This design was run with a modified .lib file in place of the original IHP SG13G2 PDK's. Gate delays, capacitances and power were changed (see the excerpt below), so these are not the results of the original IHP SG13G2. The PDK's .lef, .gds and wire RC files are unchanged.

===== src/rtl/load_store_unit.sv =====
// Purpose : data-memory initiator turning RISC-V LB/LH/LW/LBU/LHU/SB/SH/SW into word read/write cycles.
// Latency : loads done at cycle 3, SW at cycle 2, SB/SH (read-modify-write) at cycle 4, rejected requests at cycle 1.
// Backpressure: busy is high outside IDLE; start is ignored while busy, so the pipeline must hold the request.
//
// Ports:
//   clk, rstN                  clock, asynchronous active-low reset
//   start/is_store/funct3      request strobe, direction and RISC-V width code (sampled in IDLE)
//   byte_addr, store_data      byte address and store source (sampled with start)
//   load_data                  extended load result, held until the next load completes
//   busy, done, misaligned     stall, one-cycle completion pulse, one-cycle error pulse (with done)
//   mem_read_En/mem_write_En   memory strobes, never high together
//   mem_address, mem_data_in   word address and write data to memory
//   mem_data_out               registered memory read data, valid the cycle after mem_read_En
module load_store_unit #(
    parameter int DATA_WIDTH    = 32,
    parameter int ADDRESS_WIDTH = 30
) (
    input  logic                     clk,
    input  logic                     rstN,
    input  logic                     start,
    input  logic                     is_store,
    input  logic [2:0]               funct3,
    input  logic [ADDRESS_WIDTH+1:0] byte_addr,
    input  logic [DATA_WIDTH-1:0]    store_data,
    output logic [DATA_WIDTH-1:0]    load_data,
    output logic                     busy,
    output logic                     done,
    output logic                     misaligned,
    output logic                     mem_read_En,
    output logic                     mem_write_En,
    output logic [ADDRESS_WIDTH-1:0] mem_address,
    output logic [DATA_WIDTH-1:0]    mem_data_in,
    input  logic [DATA_WIDTH-1:0]    mem_data_out
);

    localparam logic [1:0] IDLE    = 2'd0;
    localparam logic [1:0] RD_REQ  = 2'd1;
    localparam logic [1:0] RD_DATA = 2'd2;
    localparam logic [1:0] WR      = 2'd3;

    logic [1:0]               state;
    logic                     lat_store;
    logic [2:0]               lat_f3;
    logic [ADDRESS_WIDTH+1:0] lat_addr;
    // Holds store_data from start; for SB/SH it is overwritten with the merged word in RD_DATA,
    // so in WR it is always the word to be written.
    logic [DATA_WIDTH-1:0]    wdata;

    logic                     width_ok;
    logic                     addr_bad;
    logic                     req_bad;
    logic [7:0]               byte_sel;
    logic [15:0]              half_sel;
    logic [DATA_WIDTH-1:0]    load_ext;
    logic [DATA_WIDTH-1:0]    merged;

    // Request classification on the live inputs, used only when start is taken in IDLE.
    always_comb begin
        width_ok = 1'b0;
        if (is_store) begin
            width_ok = (funct3 == 3'b000) || (funct3 == 3'b001) || (funct3 == 3'b010);
        end else begin
            width_ok = (funct3 != 3'b011) && (funct3 != 3'b110) && (funct3 != 3'b111);
        end
        addr_bad = 1'b0;
        case (funct3[1:0])
            2'b01:   addr_bad = byte_addr[0];
            2'b10:   addr_bad = (byte_addr[1:0] != 2'b00);
            default: addr_bad = 1'b0;
        endcase
        req_bad = !width_ok || addr_bad;
    end

    // Little-endian lane extraction and extension of the returned word.
    always_comb begin
        byte_sel = mem_data_out[{lat_addr[1:0], 3'b000} +: 8];
        half_sel = mem_data_out[{lat_addr[1], 4'b0000} +: 16];
        case (lat_f3)
            3'b000:  load_ext = {{(DATA_WIDTH-8){byte_sel[7]}}, byte_sel};
            3'b001:  load_ext = {{(DATA_WIDTH-16){half_sel[15]}}, half_sel};
            3'b100:  load_ext = {{(DATA_WIDTH-8){1'b0}}, byte_sel};
            3'b101:  load_ext = {{(DATA_WIDTH-16){1'b0}}, half_sel};
            default: load_ext = mem_data_out;
        endcase
    end

    // Sub-word store merge: the addressed lane takes the new data, other lanes keep memory contents.
    always_comb begin
        merged = mem_data_out;
        case (lat_f3[1:0])
            2'b00:   merged[{lat_addr[1:0], 3'b000} +: 8] = wdata[7:0];
            2'b01:   merged[{lat_addr[1], 4'b0000} +: 16] = wdata[15:0];
            default: merged = mem_data_out;
        endcase
    end

    always_ff @(posedge clk or negedge rstN) begin
        if (!rstN) begin
            state      <= IDLE;
            lat_store  <= 1'b0;
            lat_f3     <= 3'b000;
            lat_addr   <= '0;
            wdata      <= '0;
            load_data  <= '0;
            done       <= 1'b0;
            misaligned <= 1'b0;
        end else begin
            done       <= 1'b0;
            misaligned <= 1'b0;
            case (state)
                IDLE: begin
                    if (start) begin
                        lat_store <= is_store;
                        lat_f3    <= funct3;
                        lat_addr  <= byte_addr;
                        wdata     <= store_data;
                        if (req_bad) begin
                            // Rejected: no memory cycle, error reported next cycle.
                            done       <= 1'b1;
                            misaligned <= 1'b1;
                        end else if (is_store && (funct3 == 3'b010)) begin
                            state <= WR;
                        end else begin
                            state <= RD_REQ;
                        end
                    end
                end
                RD_REQ: begin
                    state <= RD_DATA;
                end
                RD_DATA: begin
                    if (lat_store) begin
                        wdata <= merged;
                        state <= WR;
                    end else begin
                        load_data <= load_ext;
                        done      <= 1'b1;
                        state     <= IDLE;
                    end
                end
                default: begin
                    done  <= 1'b1;
                    state <= IDLE;
                end
            endcase
        end
    end

    // Memory-side outputs decode from state, so an asynchronous reset removes them at once
    // (a reset during WR withdraws mem_write_En before the next edge).
    always_comb begin
        busy         = (state != IDLE);
        mem_read_En  = (state == RD_REQ);
        mem_write_En = (state == WR);
        mem_address  = (state != IDLE) ? lat_addr[ADDRESS_WIDTH+1:2] : '0;
        mem_data_in  = (state == WR) ? wdata : '0;
    end

endmodule


===== config.mk =====
export PLATFORM = ihp-sg13g2
export DESIGN_NAME = load_store_unit
export DESIGN_NICKNAME = d
export VERILOG_FILES = /design/src/rtl/load_store_unit.sv
export SDC_FILE = /design/constraint.sdc
export NUM_CORES = 1
export LEC_CHECK = 0
export ABC_CLOCK_PERIOD_IN_PS = 1500
export BUFFER_PORTS_ARGS = -buffer_cell sg13g2_buf_4
export CAP_MARGIN = 20
export CORE_UTILIZATION = 45
export CTS_CLUSTER_DIAMETER = 50
export DETAILED_ROUTE_END_ITERATION = 12
export HOLD_SLACK_MARGIN = 0.1
export LIB_FILES = /design/modified/sg13g2_stdcell_typ_1p20V_25C.lib
export PLACE_DENSITY = 0.71
export SLEW_MARGIN = 40
export SYNTH_ARGS = -nofsm -noshare
export SYNTH_HDL_FRONTEND = slang
export SYNTH_SLANG_ARGS = --single-unit

===== constraint.sdc =====
create_clock -name clk -period 1.5 [get_ports clk]
set_input_delay 0.3 -clock clk [delete_from_list [all_inputs] [get_ports clk]]
set_output_delay 0.3 -clock clk [all_outputs]
set_load 0.01 [all_outputs]

===== ihp-sg13g2_excerpts/config.mk =====
# Some lines of ihp-sg13g2/config.mk
# A value set with ?= is a default, which the design's own settings replace.
export DONT_USE_CELLS += \
sg13g2_lgcp_1 \
sg13g2_sighold \
sg13g2_slgcp_1 \
sg13g2_dfrbp_2
export CORE_MARGIN ?= 17.5
export PLACE_DENSITY ?= 0.65
export MIN_ROUTING_LAYER    ?= Metal2
export MAX_ROUTING_LAYER    ?= Metal5

===== ihp-sg13g2_excerpts/tech.lef =====
# Some lines of ihp-sg13g2/lef/sg13g2_tech.lef
LAYER Metal2
  TYPE ROUTING ;
  DIRECTION VERTICAL ;
  PITCH 0.48 ;
  WIDTH 0.20 ;
END Metal2
LAYER Metal3
  TYPE ROUTING ;
  DIRECTION HORIZONTAL ;
  PITCH 0.42 ;
  WIDTH 0.20 ;
END Metal3
LAYER Metal4
  TYPE ROUTING ;
  DIRECTION VERTICAL ;
  PITCH 0.48 ;
  WIDTH 0.20 ;
END Metal4
LAYER Metal5
  TYPE ROUTING ;
  DIRECTION HORIZONTAL ;
  PITCH 0.42 ;
  WIDTH 0.20 ;
END Metal5
# Some lines of ihp-sg13g2/lef/sg13g2_stdcell.lef
SITE CoreSite
  CLASS CORE ;
  SIZE 0.48 BY 3.78 ;
END CoreSite

===== ihp-sg13g2_excerpts/setRC.tcl =====
# Some lines of ihp-sg13g2/setRC.tcl
# Resistance in kohm and capacitance in pF, per um of wire. Final timing uses extracted values instead.
set_layer_rc -layer Metal2 -resistance 2.53519E-03 -capacitance 1.69121E-04
set_layer_rc -layer Metal3 -resistance 1.54329E-03 -capacitance 1.82832E-04
set_layer_rc -layer Metal4 -resistance 6.31424E-04 -capacitance 1.66454E-04
set_layer_rc -layer Metal5 -resistance 6.84051E-04 -capacitance 8.57431E-05
set_wire_rc -signal -resistance 2.07259E-03 -capacitance 1.73072E-04
set_wire_rc -clock -resistance 2.48603E-03 -capacitance 1.44812E-04

===== ihp-sg13g2_excerpts/modified/cells.lib =====
/* Modified .lib (not the original IHP SG13G2 values) */
/* Excerpt of the modified library that the flow read. It holds, for a selection of cell families,
   the type with the most total area after synthesis of run 1. It also covers part of the worst
   setup path after layout of run 1. Delay tables are given for some arcs of that path, cut to the
   rows and columns near its slews and loads. The other tables are samples, cut to their first index
   points. Everything else is left out. */
/* /design/modified/sg13g2_stdcell_typ_1p20V_25C.lib (modified) */
library (sg13g2_stdcell_typ_1p20V_25C) {
  delay_model : table_lookup;
  capacitive_load_unit (1,pf);
  leakage_power_unit : "1pW";
  time_unit : "1ns";
  voltage_unit : "1V";
  nom_voltage : 1.2;
  power_lut_template (POWER_7x7ds1) {
    variable_1 : input_transition_time;
    variable_2 : total_output_net_capacitance;
  }
  lu_table_template (TIMING_DELAY_7x7ds1) {
    variable_1 : input_net_transition;
    variable_2 : total_output_net_capacitance;
  }
  power_lut_template (passive_POWER_7x1ds1) {
    variable_1 : input_transition_time;
  }
  cell (sg13g2_a22oi_1) {
    area : 10.8486;
    cell_leakage_power : 172.193;
    pin (Y) {
      direction : "output";
      function : "!((A1*A2)+(B1*B2))";
      timing () {
        related_pin : "A1";
        timing_sense : negative_unate;
        timing_type : combinational;
        cell_rise (TIMING_DELAY_7x7ds1) {
          index_1 ("0.0186, 0.0966");
          index_2 ("0.001, 0.0234, 0.039");
          values ( \
            "0.0697571, 0.23936, 0.355706", \
            "0.105816, 0.282324, 0.399152" \
          );
        }
      }
    }
    pin (A1) {
      direction : "input";
      capacitance : 0.0030105;
    }
    pin (A2) {
      direction : "input";
      capacitance : 0.00300282;
    }
    pin (B1) {
      direction : "input";
      capacitance : 0.00294673;
    }
    pin (B2) {
      direction : "input";
      capacitance : 0.00292493;
    }
  }
  cell (sg13g2_and2_1) {
    area : 9.072;
    cell_leakage_power : 288.981;
    pin (X) {
      direction : "output";
      function : "(A*B)";
      timing () {
        related_pin : "B";
        timing_sense : positive_unate;
        timing_type : combinational;
        cell_rise (TIMING_DELAY_7x7ds1) {
          index_1 ("0.0186, 0.0966, 0.174");
          index_2 ("0.001, 0.0234");
          values ( \
            "0.121887, 0.240296", \
            "0.175065, 0.294832", \
            "0.211319, 0.333147" \
          );
        }
      }
    }
    pin (A) {
      direction : "input";
      capacitance : 0.00233916;
    }
    pin (B) {
      direction : "input";
      capacitance : 0.00233323;
    }
  }
  cell (sg13g2_buf_1) {
    area : 7.2576;
    cell_leakage_power : 186.436;
    pin (X) {
      direction : "output";
      function : "A";
    }
    pin (A) {
      direction : "input";
      capacitance : 0.00264817;
    }
  }
  cell (sg13g2_buf_4) {
    area : 14.5152;
    pin (X) {
      direction : "output";
      function : "A";
      timing () {
        related_pin : "A";
        timing_sense : positive_unate;
        timing_type : combinational;
        cell_rise (TIMING_DELAY_7x7ds1) {
          index_1 ("0.0186, 0.0966");
          index_2 ("0.001, 0.0936");
          values ( \
            "0.114089, 0.23582", \
            "0.181225, 0.30486" \
          );
        }
      }
    }
    pin (A) {
      direction : "input";
      capacitance : 0.00433152;
    }
  }
  cell (sg13g2_buf_8) {
    area : 23.5872;
    pin (X) {
      direction : "output";
      function : "A";
      timing () {
        related_pin : "A";
        timing_sense : positive_unate;
        timing_type : combinational;
        cell_rise (TIMING_DELAY_7x7ds1) {
          index_1 ("0.0186, 0.0966, 0.174");
          index_2 ("0.001, 0.1872");
          values ( \
            "0.0899513, 0.207225", \
            "0.150822, 0.269989", \
            "0.190424, 0.312752" \
          );
        }
      }
    }
    pin (A) {
      direction : "input";
      capacitance : 0.010022;
    }
  }
  cell (sg13g2_dfrbpq_1) {
    area : 48.9888;
    cell_leakage_power : 755.564;
    pin (Q) {
      direction : "output";
      function : "IQ";
    }
    pin (CLK) {
      direction : "input";
      capacitance : 0.00296356;
      internal_power () {
        rise_power (passive_POWER_7x1ds1) {
          index_1 ("0.0186, 0.0966");
          values ( \
            "0.00817463, 0.00788877" \
          );
        }
      }
    }
    pin (D) {
      direction : "input";
      capacitance : 0.00151899;
    }
    pin (RESET_B) {
      direction : "input";
      capacitance : 0.00544273;
    }
    ff (IQ,IQN) {
      clear : "RESET_B'";
      clocked_on : "CLK";
      next_state : "D";
    }
  }
  cell (sg13g2_dfrbpq_2) {
    area : 50.8032;
    pin (Q) {
      direction : "output";
      function : "IQ";
      timing () {
        related_pin : "CLK";
        timing_sense : non_unate;
        timing_type : rising_edge;
        cell_rise (TIMING_DELAY_7x7ds1) {
          index_1 ("0.0186, 0.0966, 0.174");
          index_2 ("0.001, 0.0468");
          values ( \
            "0.298113, 0.425856", \
            "0.36495, 0.492677", \
            "0.410673, 0.538372" \
          );
        }
      }
    }
    pin (CLK) {
      direction : "input";
      capacitance : 0.00297359;
    }
    pin (D) {
      direction : "input";
      capacitance : 0.00152291;
    }
    pin (RESET_B) {
      direction : "input";
      capacitance : 0.00548987;
    }
    ff (IQ,IQN) {
      clear : "RESET_B'";
      clocked_on : "CLK";
      next_state : "D";
    }
  }
  cell (sg13g2_inv_1) {
    area : 5.4432;
    cell_leakage_power : 97.655;
    pin (Y) {
      direction : "output";
      function : "!(A)";
      timing () {
        related_pin : "A";
        timing_sense : negative_unate;
        timing_type : combinational;
        cell_rise (TIMING_DELAY_7x7ds1) {
          index_1 ("0.0186, 0.0966, 0.174");
          index_2 ("0.001, 0.0234");
          values ( \
            "0.0220042, 0.0908397", \
            "0.0426217, 0.136296", \
            "0.0529215, 0.172302" \
          );
        }
      }
    }
    pin (A) {
      direction : "input";
      capacitance : 0.00237998;
    }
  }
  cell (sg13g2_mux2_1) {
    area : 18.144;
    cell_leakage_power : 307.924;
    pin (X) {
      direction : "output";
      function : "(!S*A0)+(S*A1)";
      timing () {
        related_pin : "A0";
        timing_sense : positive_unate;
        timing_type : combinational;
        cell_rise (TIMING_DELAY_7x7ds1) {
          index_1 ("0.0186, 0.0966");
          index_2 ("0.001, 0.0234, 0.039");
          values ( \
            "0.111978, 0.212073, 0.27499", \
            "0.162314, 0.262881, 0.325934" \
          );
        }
      }
      internal_power () {
        related_pin : "S";
        rise_power (POWER_7x7ds1) {
          index_1 ("0.0186, 0.0966");
          index_2 ("0.001, 0.0234");
          values ( \
            "0.0120721, 0.0125783", \
            "0.0119506, 0.0124312" \
          );
        }
      }
    }
    pin (A0) {
      direction : "input";
      capacitance : 0.00266933;
    }
    pin (A1) {
      direction : "input";
      capacitance : 0.00276923;
    }
    pin (S) {
      direction : "input";
      capacitance : 0.0048483;
    }
  }
  cell (sg13g2_nand2_1) {
    area : 7.2576;
    cell_leakage_power : 113.744;
    pin (Y) {
      direction : "output";
      function : "!(A*B)";
      timing () {
        related_pin : "A";
        timing_sense : negative_unate;
        timing_type : combinational;
        cell_rise (TIMING_DELAY_7x7ds1) {
          index_1 ("0.0186, 0.0966, 0.174");
          index_2 ("0.001, 0.0234, 0.039");
          values ( \
            "0.0263529, 0.100758, 0.150911", \
            "0.0506985, 0.150235, 0.202178", \
            "0.062848, 0.189437, 0.247583" \
          );
        }
      }
    }
    pin (A) {
      direction : "input";
      capacitance : 0.00285707;
    }
    pin (B) {
      direction : "input";
      capacitance : 0.00294834;
    }
  }
  cell (sg13g2_nor2b_1) {
    area : 9.072;
    cell_leakage_power : 134.166;
    pin (Y) {
      direction : "output";
      function : "!(A+!B_N)";
      timing () {
        related_pin : "A";
        timing_sense : negative_unate;
        timing_type : combinational;
        cell_rise (TIMING_DELAY_7x7ds1) {
          index_1 ("0.0186, 0.0966");
          index_2 ("0.001, 0.0234, 0.039");
          values ( \
            "0.0656989, 0.312644, 0.480356", \
            "0.108353, 0.37825, 0.546176" \
          );
        }
      }
    }
    pin (A) {
      direction : "input";
      capacitance : 0.0026019;
    }
    pin (B_N) {
      direction : "input";
      capacitance : 0.00201668;
    }
  }
  cell (sg13g2_o21ai_1) {
    area : 9.072;
    cell_leakage_power : 143.103;
    pin (Y) {
      direction : "output";
      function : "!((A1+A2)*B1)";
      timing () {
        related_pin : "A1";
        timing_sense : negative_unate;
        timing_type : combinational;
        cell_rise (TIMING_DELAY_7x7ds1) {
          index_1 ("0.0186, 0.0966, 0.174");
          index_2 ("0.001, 0.0234");
          values ( \
            "0.0775361, 0.259407", \
            "0.110604, 0.296997", \
            "0.132105, 0.329167" \
          );
        }
      }
      internal_power () {
        related_pin : "B1";
        rise_power (POWER_7x7ds1) {
          index_1 ("0.0186, 0.0966, 0.174");
          index_2 ("0.001, 0.0234, 0.039");
          values ( \
            "0.00217494, 0.00283448, 0.00282469", \
            "0.00197797, 0.00253137, 0.00258141", \
            "0.0021684, 0.00234559, 0.00252071" \
          );
        }
      }
    }
    pin (A1) {
      direction : "input";
      capacitance : 0.00286582;
    }
    pin (A2) {
      direction : "input";
      capacitance : 0.00283951;
    }
    pin (B1) {
      direction : "input";
      capacitance : 0.00272819;
    }
  }
  cell (sg13g2_or3_1) {
    area : 12.7008;
    cell_leakage_power : 187.761;
    pin (X) {
      direction : "output";
      function : "(A+B+C)";
      timing () {
        related_pin : "A";
        timing_sense : positive_unate;
        timing_type : combinational;
        cell_rise (TIMING_DELAY_7x7ds1) {
          index_1 ("0.0186, 0.0966, 0.174");
          index_2 ("0.001, 0.0234, 0.039");
          values ( \
            "0.0923157, 0.189042, 0.251547", \
            "0.150782, 0.248072, 0.31052", \
            "0.190532, 0.289383, 0.351777" \
          );
        }
      }
    }
    pin (A) {
      direction : "input";
      capacitance : 0.00217915;
    }
    pin (B) {
      direction : "input";
      capacitance : 0.00212321;
    }
    pin (C) {
      direction : "input";
      capacitance : 0.00201859;
    }
  }
}

# results with the modified .lib
# ---- Cells and area after synthesis of run 1, for the excerpt's cell types
# cell_type n area_um2
set synth_cells_by_type {}
lappend synth_cells_by_type {dfrbpq_1 104 5094.8}
lappend synth_cells_by_type {o21ai_1 91 825.6}
lappend synth_cells_by_type {mux2_1 41 743.9}
lappend synth_cells_by_type {a22oi_1 44 477.3}
lappend synth_cells_by_type {nand2_1 54 391.9}
lappend synth_cells_by_type {nor2b_1 41 372.0}
lappend synth_cells_by_type {and2_1 40 362.9}
lappend synth_cells_by_type {inv_1 55 299.4}
lappend synth_cells_by_type {buf_1 27 196.0}
lappend synth_cells_by_type {buf_8 8 188.7}
lappend synth_cells_by_type {buf_4 8 116.1}
lappend synth_cells_by_type {or3_1 1 12.7}
lappend synth_cells_by_type {{other types (18)} 150 1627.5}
lappend synth_cells_by_type {total 664 10708.7}

# ---- Cell delays on the worst setup path of the routed design of run 1
# With extracted wires. A load is pins plus wire; the timer also models wire resistance, so a delay can differ from the table's value at that load.
dict set report layout_path_start {
  kind {reg2out}
  launch_clk_at_ns 0.5508
}
# cell_type pins edge_in_out input_wire_delay_ns in_slew_ns fanout load_cap_pF arc_delay_ns
set layout_path_arcs {}
lappend layout_path_arcs {dfrbpq_2 {CLK to Q} {rise to rise} 0.0000 0.0590 3 0.0164 0.3756}
lappend layout_path_arcs {and2_1 {B to X} {rise to rise} 0.0000 0.0821 1 0.0113 0.2199}
lappend layout_path_arcs {buf_8 {A to X} {rise to rise} 0.0001 0.0996 7 0.0886 0.2064}
lappend layout_path_arcs {buf_8 {A to X} {rise to rise} 0.0042 0.0936 7 0.0254 0.1641}
lappend layout_path_arcs {and2_1 {B to X} {rise to rise} 0.0002 0.0466 1 0.0105 0.1914}
lappend layout_path_arcs {buf_4 {A to X} {rise to rise} 0.0002 0.0958 1 0.0146 0.1986}
dict set report layout_capture {
  t_arrival_ns 1.9119
  required_ns 1.2000
  slack_ns -0.7119
}

# results with the modified .lib
==> impl_metrics.csv, run 1 <==
group,metric,value,unit
placed_design,gp_congestion,0.591,
clocking,cts_made_buffers,17,
global_route,grt_pass1_vias,6720,
route,postRouteWirelength,34000,µm
pwr,vdd_drop_max,16900,µV
setup_path,path_buf_inv,3,
global_route,grt_usage,0.125,
run,cap_violations,0,
setup_path,critPathLaunchType,"register",
timing,rsz0062_at_grt,"yes",
status,run_status,"finished, violations left",
logic_synthesis,synth_area_leaders,"dfrbpq_1, o21ai_1, mux2_1",
global_route,grt_first_pass_wirelength,50600,µm
timing,setup_tns,-73.83,ns
logic_synthesis,yosys_warnings,1,
floorplanning,num_io_pins,202,
logic_synthesis,synth.avg_cell_area,16.1,µm²
logic_synthesis,synth.top_cell.area_share,0.476,
logic_synthesis,synth-simple-area-share,0.171,
timing,hold_viol,0,
logic_synthesis,syn_area,10700,µm²
logic_synthesis,synthMuxAreaShare,0.0730,
min_path,hold_class,"in -> reg",
pwr,p_sw_frac,0.330,
clocking,clockBufferDepth,2,
pwr,comb_power_share,0.493,
clocking,root_buffer,"buf_8",
timing,final.setup.worst_slack,-0.712,ns
placed_design,portBuffers,201,
logic_synthesis,syn-instance-count,664,
logic_synthesis,postSynthNetCount,767,
timing,fmax,452,MHz
route,route.detailed.wl_per_inst,31.3,µm
status,violations,"fanout limit, setup timing",
setup_path,critPathKind,"reg -> out",
logic_synthesis,ys_seq_area_frac,0.476,
floorplanning,rows,40,
floorplanning,start_util,0.461,
clocking,cts_tree,"done",
route,ant_nets,0,
floorplanning,fp.dieArea,35800,µm²
logic_synthesis,synth_xor_area_frac,0,
timing,tightest_slew,0.369,ns
route,viasPerCell,6.00,
route,drt_first_iter_violations,421,
setup_path,slowest_delay,0.38,ns
timing,drv_fanout,1,
timing,min_period,2.21,ns
pwr,leakage,931,nW
timing,max-slew-margin-rel,0.853,
layout,area_growth,67.8,%
floorplanning,die_w,189,µm
timing,min_period_over_period,1.47,
clocking,cts_htree_levels,4,
logic_synthesis,synth_cell_types,30,
clocking,path_clk_slew,0.06,ns
floorplanning,core,23200,µm²
layout,fillers,887,
placed_design,placedCellCount,964,
route,drc,0,
pwr,internal-power,9.65,mW
timing,whs,0.118,ns
clocking,insertion_delay,0.56,ns
global_route,overflow,0,
layout,antennaDiodeCount,0,
global_route,grt_max_degree,17,
floorplanning,die_h,189,µm
floorplanning,nWellTaps,0,
pwr,netSwitchingPower,4.76,mW
setup_path,critical_path.cell_chain,"and2_1 > buf_8 > buf_8 > and2_1 > buf_4",
setup_path,critPathArrivalTime,1.91,ns
logic_synthesis,ys_ff_latch,104,
pwr,clockPowerShare,0.177,
logic_synthesis,synth_comb_area_leader,"compound AO/OA/AOI/OAI gates",
setup_path,end_kind,"primary output",
layout,layout_commonest_cell,"buf_4",
timing,report.final.slew_viol_count,0,
pwr,seq_power_share,0.330,
logic_synthesis,synth_top_area_cell,"dfrbpq_1",
setup_path,worst-path-max-fanout,7,
global_route,antenna_found_initial,0,
layout,layout-drive-gt1-share,0.373,
clocking,clkSinkCount,104,
setup_path,critical_path_required,1.20,ns
layout,fin_nets,1179,
setup_path,critPathSlowestCell,"dfrbpq_2",
placed_design,dp_hpwl,25500,µm
route,num_vias,6533,
timing,setup_viol,169,
setup_path,path_delay_family,"buffers and inverters",
pwr,powerDensity,802,nW/µm²
layout,final_cells,1088,
layout,layout_common_cells,"buf_4, dfrbpq_1, o21ai_1, buf_1, dlygate4sd3_1",
logic_synthesis,synth_compound_area_frac,0.188,
route,drt_pass1_iterations,4,
timing,fin_skew,0.00873,ns
stage by stage:
stage / cell area, µm² / power, mW / util / worst slack, ns
after CTS: 17700 / 14.1 / 0.763 / -0.703
after global routing: 18000 / 15.2 / 0.774 / -0.815
after detailed placement: 14900 / 10.8 / 0.642 / -0.431
final: 18000 / 14.4 / 0.774 / -0.712
after floorplan: 10900 / 7.99 / - / -0.151
after global placement: 14900 / 10.6 / 0.642 / -0.331
cells in the mapped netlist (all sizes together):
| cell | n |
|---|---|
| nand3 | 10 |
| nand3b | 3 |
| inv | 55 |
| a221oi | 23 |
| dfrbpq | 104 |
| a21o | 15 |
| o21ai | 91 |
| or2 | 1 |
| and2 | 40 |
| nand2b | 22 |
| nand2 | 54 |
| a22oi | 44 |
| nor4 | 8 |
| nor3 | 12 |
| buf | 63 |
| and3 | 4 |
| nor2 | 8 |
| nand4 | 1 |
| nor2b | 43 |
| a21oi | 20 |
| mux4 | 1 |
| or3 | 1 |
| mux2 | 41 |
timing repair:
action,in CTS,in global routing
endpoints found under the hold margin,79,0
setup endpoints to repair,171,174
hold buffers,77,0
pin swaps,10,5
resized for setup,88,38
setup buffers,13,3
worst paths after layout:
kind	start	end	slack (ns)	depth (start not counted)
hold reg to reg	wdata[16]	wdata[16]	0.49	2
min in group asynchronous	rstN	wdata[1]	0.18	1
setup reg to reg	state[1]	load_data[19]	-0.45	6
max in group asynchronous	rstN	wdata[21]	0.74	3
hold / removal	mem_data_out[3]	load_data[3]	0.12	3
setup / recovery	state[1]	mem_data_in[21]	-0.71	5
power by group through the flow:
stage          logic (mW)  clock network [mW]  registers (mW)
2_1_floorplan        3.39                   0            4.60
3_3_place_gp         5.87                   0            4.73
3_5_place_dp         6.04                   0            4.76
4_1_cts              6.84                2.57            4.73
5_1_grt              7.63                2.68            4.86
6_report             7.11                2.55            4.76
registers in the layout, summed over array words and instances, names as in the netlist:
name        flops
lat_addr       32
load_data      32
wdata          32
lat_f3          3
state           2
done            1
lat_store       1
misaligned      1
routing by layer:
| layer | global-route usage | share of wire | vias up | wire length, µm |
|---|---|---|---|---|
| Metal1 | - | - | 3227 | - |
| Metal2 | 0.338 | 0.54 | 3046 | 18500 |
| Metal3 | 0.179 | 0.40 | 258 | 13700 |
| Metal4 | 0.00237 | 0.051 | 2 | 1740 |
| Metal5 | 0 | 0.00076 | - | 26 |
cell families (layout without fill, tap and decap cells):
kind of cell | Yosys count | count (layout)
buffers and inverters | 118 | 542
AOI/OAI and AO/OA | 193 | 193
and+or+nand+nor | 207 | 207
DFF | 104 | 104
muxes | 42 | 42
final cells by class:
class / instances / area (µm²) / share of cell area
Inverter: 55 / 312 / 0.0174
Clock inverter: 6 / 32.7 / 0.00182
Multi-Input combinational cell: 442 / 4950 / 0.275
Sequential cell: 104 / 5120 / 0.285
Timing Repair Buffer: 456 / 6740 / 0.375
Clock buffer: 25 / 822 / 0.0457
worst reg2reg max path: stages (launching register included):
cell and delay (ns):
dfrbpq_2 0.38, buf_1 0.20, nor2b_2 0.32, nand2b_2 0.21, a21oi_2 0.28, buf_8 0.24
a22oi_1 0.11
Power figures use the tool's default switching activity.
==> run 2, diff against run 1 <==
--- a/config.mk
+++ b/config.mk
@@ -5,6 +5,7 @@
 export SDC_FILE = /design/constraint.sdc
 export NUM_CORES = 1
 export LEC_CHECK = 0
+export ABC_AREA = 1
 export ABC_CLOCK_PERIOD_IN_PS = 1500
 export BUFFER_PORTS_ARGS = -buffer_cell sg13g2_buf_4
 export CAP_MARGIN = 20
@@ -13,7 +14,7 @@
 export DETAILED_ROUTE_END_ITERATION = 12
 export HOLD_SLACK_MARGIN = 0.1
 export LIB_FILES = /design/modified/sg13g2_stdcell_typ_1p20V_25C.lib
-export PLACE_DENSITY = 0.71
+export PLACE_DENSITY = 0.69
 export SLEW_MARGIN = 40
 export SYNTH_ARGS = -nofsm -noshare
 export SYNTH_HDL_FRONTEND = slang
# results with the modified .lib
==> impl_metrics.csv, run 2 <==
group,metric,value,unit
status,run_status,"finished, violations left",
status,violations,"fanout limit, setup timing",
logic_synthesis,yosys_warnings,1,
logic_synthesis,syn_area,12800,µm²
pwr,vdd_drop_max,8450,µV
route,drc,0,
placed_design,portBuffers,201,
logic_synthesis,ys_ff_latch,104,
floorplanning,fp.dieArea,41400,µm²
timing,tightest_slew,0.477,ns
floorplanning,die_w,203,µm
floorplanning,nWellTaps,0,
logic_synthesis,synth.top_cell.area_share,0.399,
route,drt_first_iter_violations,660,
clocking,root_buffer,"buf_8",
logic_synthesis,synth.avg_cell_area,12.6,µm²
logic_synthesis,ys_seq_area_frac,0.399,
layout,reg_top3,"lat_addr: 32 flops, load_data: 32 flops, wdata: 32 flops",
logic_synthesis,synthTopCellsByCount,"nand2_1, inv_1, dfrbpq_1, o21ai_1, nand3_1",
floorplanning,num_io_pins,202,
timing,report.final.slew_viol_count,0,
setup_path,worst-path-max-fanout,8,
clocking,clockBufferDepth,2,
global_route,overflow,0,
layout,layout-drive-gt1-share,0.366,
route,num_vias,8288,
floorplanning,core,27900,µm²
route,drt_pass1_iterations,5,
placed_design,place_area,16600,µm²
timing,whs,0.127,ns
run,cap_violations,0,
timing,rsz0062_at_grt,"yes",
clocking,insertion_delay,0.57,ns
clocking,clkSinkCount,104,
clocking,cts_made_buffers,17,
placed_design,placedCellCount,1312,
route,ant_nets,0,
timing,final.setup.worst_slack,-0.522,ns
logic_synthesis,synth_area_leaders,"dfrbpq_1, nand2_1, inv_1",
route,postRouteWirelength,42200,µm
timing,fin_skew,0.00542,ns
logic_synthesis,synth_top_area_cell,"dfrbpq_1",
logic_synthesis,postSynthNetCount,1115,
global_route,grt_pass1_vias,8185,
min_path,hold_class,"in -> reg",
floorplanning,die_h,203,µm
timing,setup_tns,-53.46,ns
timing,fmax,495,MHz
layout,layout_common_cells,"nand2_1, buf_4, inv_1, o21ai_1, buf_8",
timing,drv_fanout,1,
pwr,p_total,10.9,mW
layout,fin_util,0.751,
route,viasPerCell,5.84,
setup_path,critPathLaunchType,"register",
clocking,cts_tree,"done",
layout,area_growth,64.2,%
global_route,grt_max_degree,17,
global_route,antenna_found_initial,0,
logic_synthesis,syn-instance-count,1012,
placed_design,gp_congestion,0.561,
logic_synthesis,synth_most_common_cell,"nand2_1",
logic_synthesis,synth_flop_cell,"dfrbpq_1",
timing,hold_viol,0,
logic_synthesis,synth_cell_types,23,
timing,max-slew-margin-rel,0.810,
layout,antennaDiodeCount,0,
placed_design,dp_hpwl,29000,µm
clocking,path_clk_slew,0.06,ns
pwr,powerDensity,519,nW/µm²
floorplanning,start_util,0.457,
layout,layout_commonest_cell,"nand2_1",
route,route.detailed.wl_per_inst,29.7,µm
clocking,cts_htree_levels,4,
placed_design,post-place-ws,-0.269,ns
global_route,grt_first_pass_wirelength,61600,µm
layout,final_area,21000,µm²
timing,setup_viol,168,
floorplanning,rows,44,
timing,min_period,2.02,ns
layout,fin_nets,1515,
setup_path,critPathKind,"reg -> out",
global_route,grt_usage,0.133,
layout,final_cells,1418,
setup_path,critPathArrivalTime,1.72,ns
pwr,leakage,1200,nW
setup_path,critical_path_required,1.20,ns
setup_path,end_kind,"primary output",
timing,min_period_over_period,1.35,
==> run 2: changes by cell type in the layout (fill, tap and decap cells not counted), sizes merged, moves of 12 or more <==
cell,before,now
a22oi,44,21
nand3,10,99
inv,61,204
nand2b,22,40
nor3,12,0
and2,40,0
a221oi,23,0
nand2,54,312
o21ai,91,103
nor2b,43,0
==> run 2: repair_timing <==
action | 4_1_cts | 5_1_grt
setup buffers | 12 | 7
hold buffers | 65 | 1
endpoints found under the hold margin | 65 | 1
endpoints found under the setup margin | 160 | 189
gates resized for setup | 247 | 127
pin swaps | 25 | 16
==> run 2: per-layer routing <==
metal / part of all wire / global-route usage / routed length [µm] / vias to the layer above
Metal1: - / - / - / 4032
Metal2: 0.52 / 0.352 / 21700 / 3777
Metal3: 0.41 / 0.192 / 17100 / 467
Metal4: 0.078 / 0.00818 / 3270 / 12
Metal5: 0.0016 / 0 / 68 / -
==> run 2: power breakdown <==
part | internal (mW) | switching (mW)
Clock | 1.62 | 0.958
Combinational | 2.19 | 1.96
Sequential | 3.64 | 0.513
Total | 7.45 | 3.43
==> run 2: kinds of logic (layout without fill, tap and decap cells) <==
family                 after synthesis  in the layout  share of synthesized area
buffers and inverters              265            671                      0.156
AO/OA/AOI/OAI                      144            144                      0.108
AND/OR/NAND/NOR                    469            469                      0.295
flip-flops                         104            104                      0.399
multiplexers                        30             30                     0.0426
==> run 2: final cells by class <==
cell class	count	area [µm²]
timing repair buffer	442	7560
fill	1155	6960
multi-input combinational	643	5970
sequential	104	5140
inverter	204	1490
clock buffer	25	822
==> run 2: final timing paths <==
path / start / to / slack, ns / cells after the start
setup / recovery: state[1] / mem_address[4] / -0.52 / 7
hold / removal: store_data[4] / wdata[4] / 0.13 / 4
setup reg to reg: state[1] / wdata[8] / -0.43 / 11
hold reg to reg: wdata[22] / wdata[22] / 0.52 / 2
max in group asynchronous: rstN / lat_addr[15] / 0.77 / 2
min in group asynchronous: rstN / wdata[8] / 0.33 / 2
==> run 2: critical path, cell delays in order, from the launching register on <==
cell and delay [ns]:
dfrbpq_2 0.39, inv_4 0.05, nand2_2 0.13, buf_16 0.21
buf_16 0.15, nand2_2 0.06, inv_4 0.04, buf_8 0.12
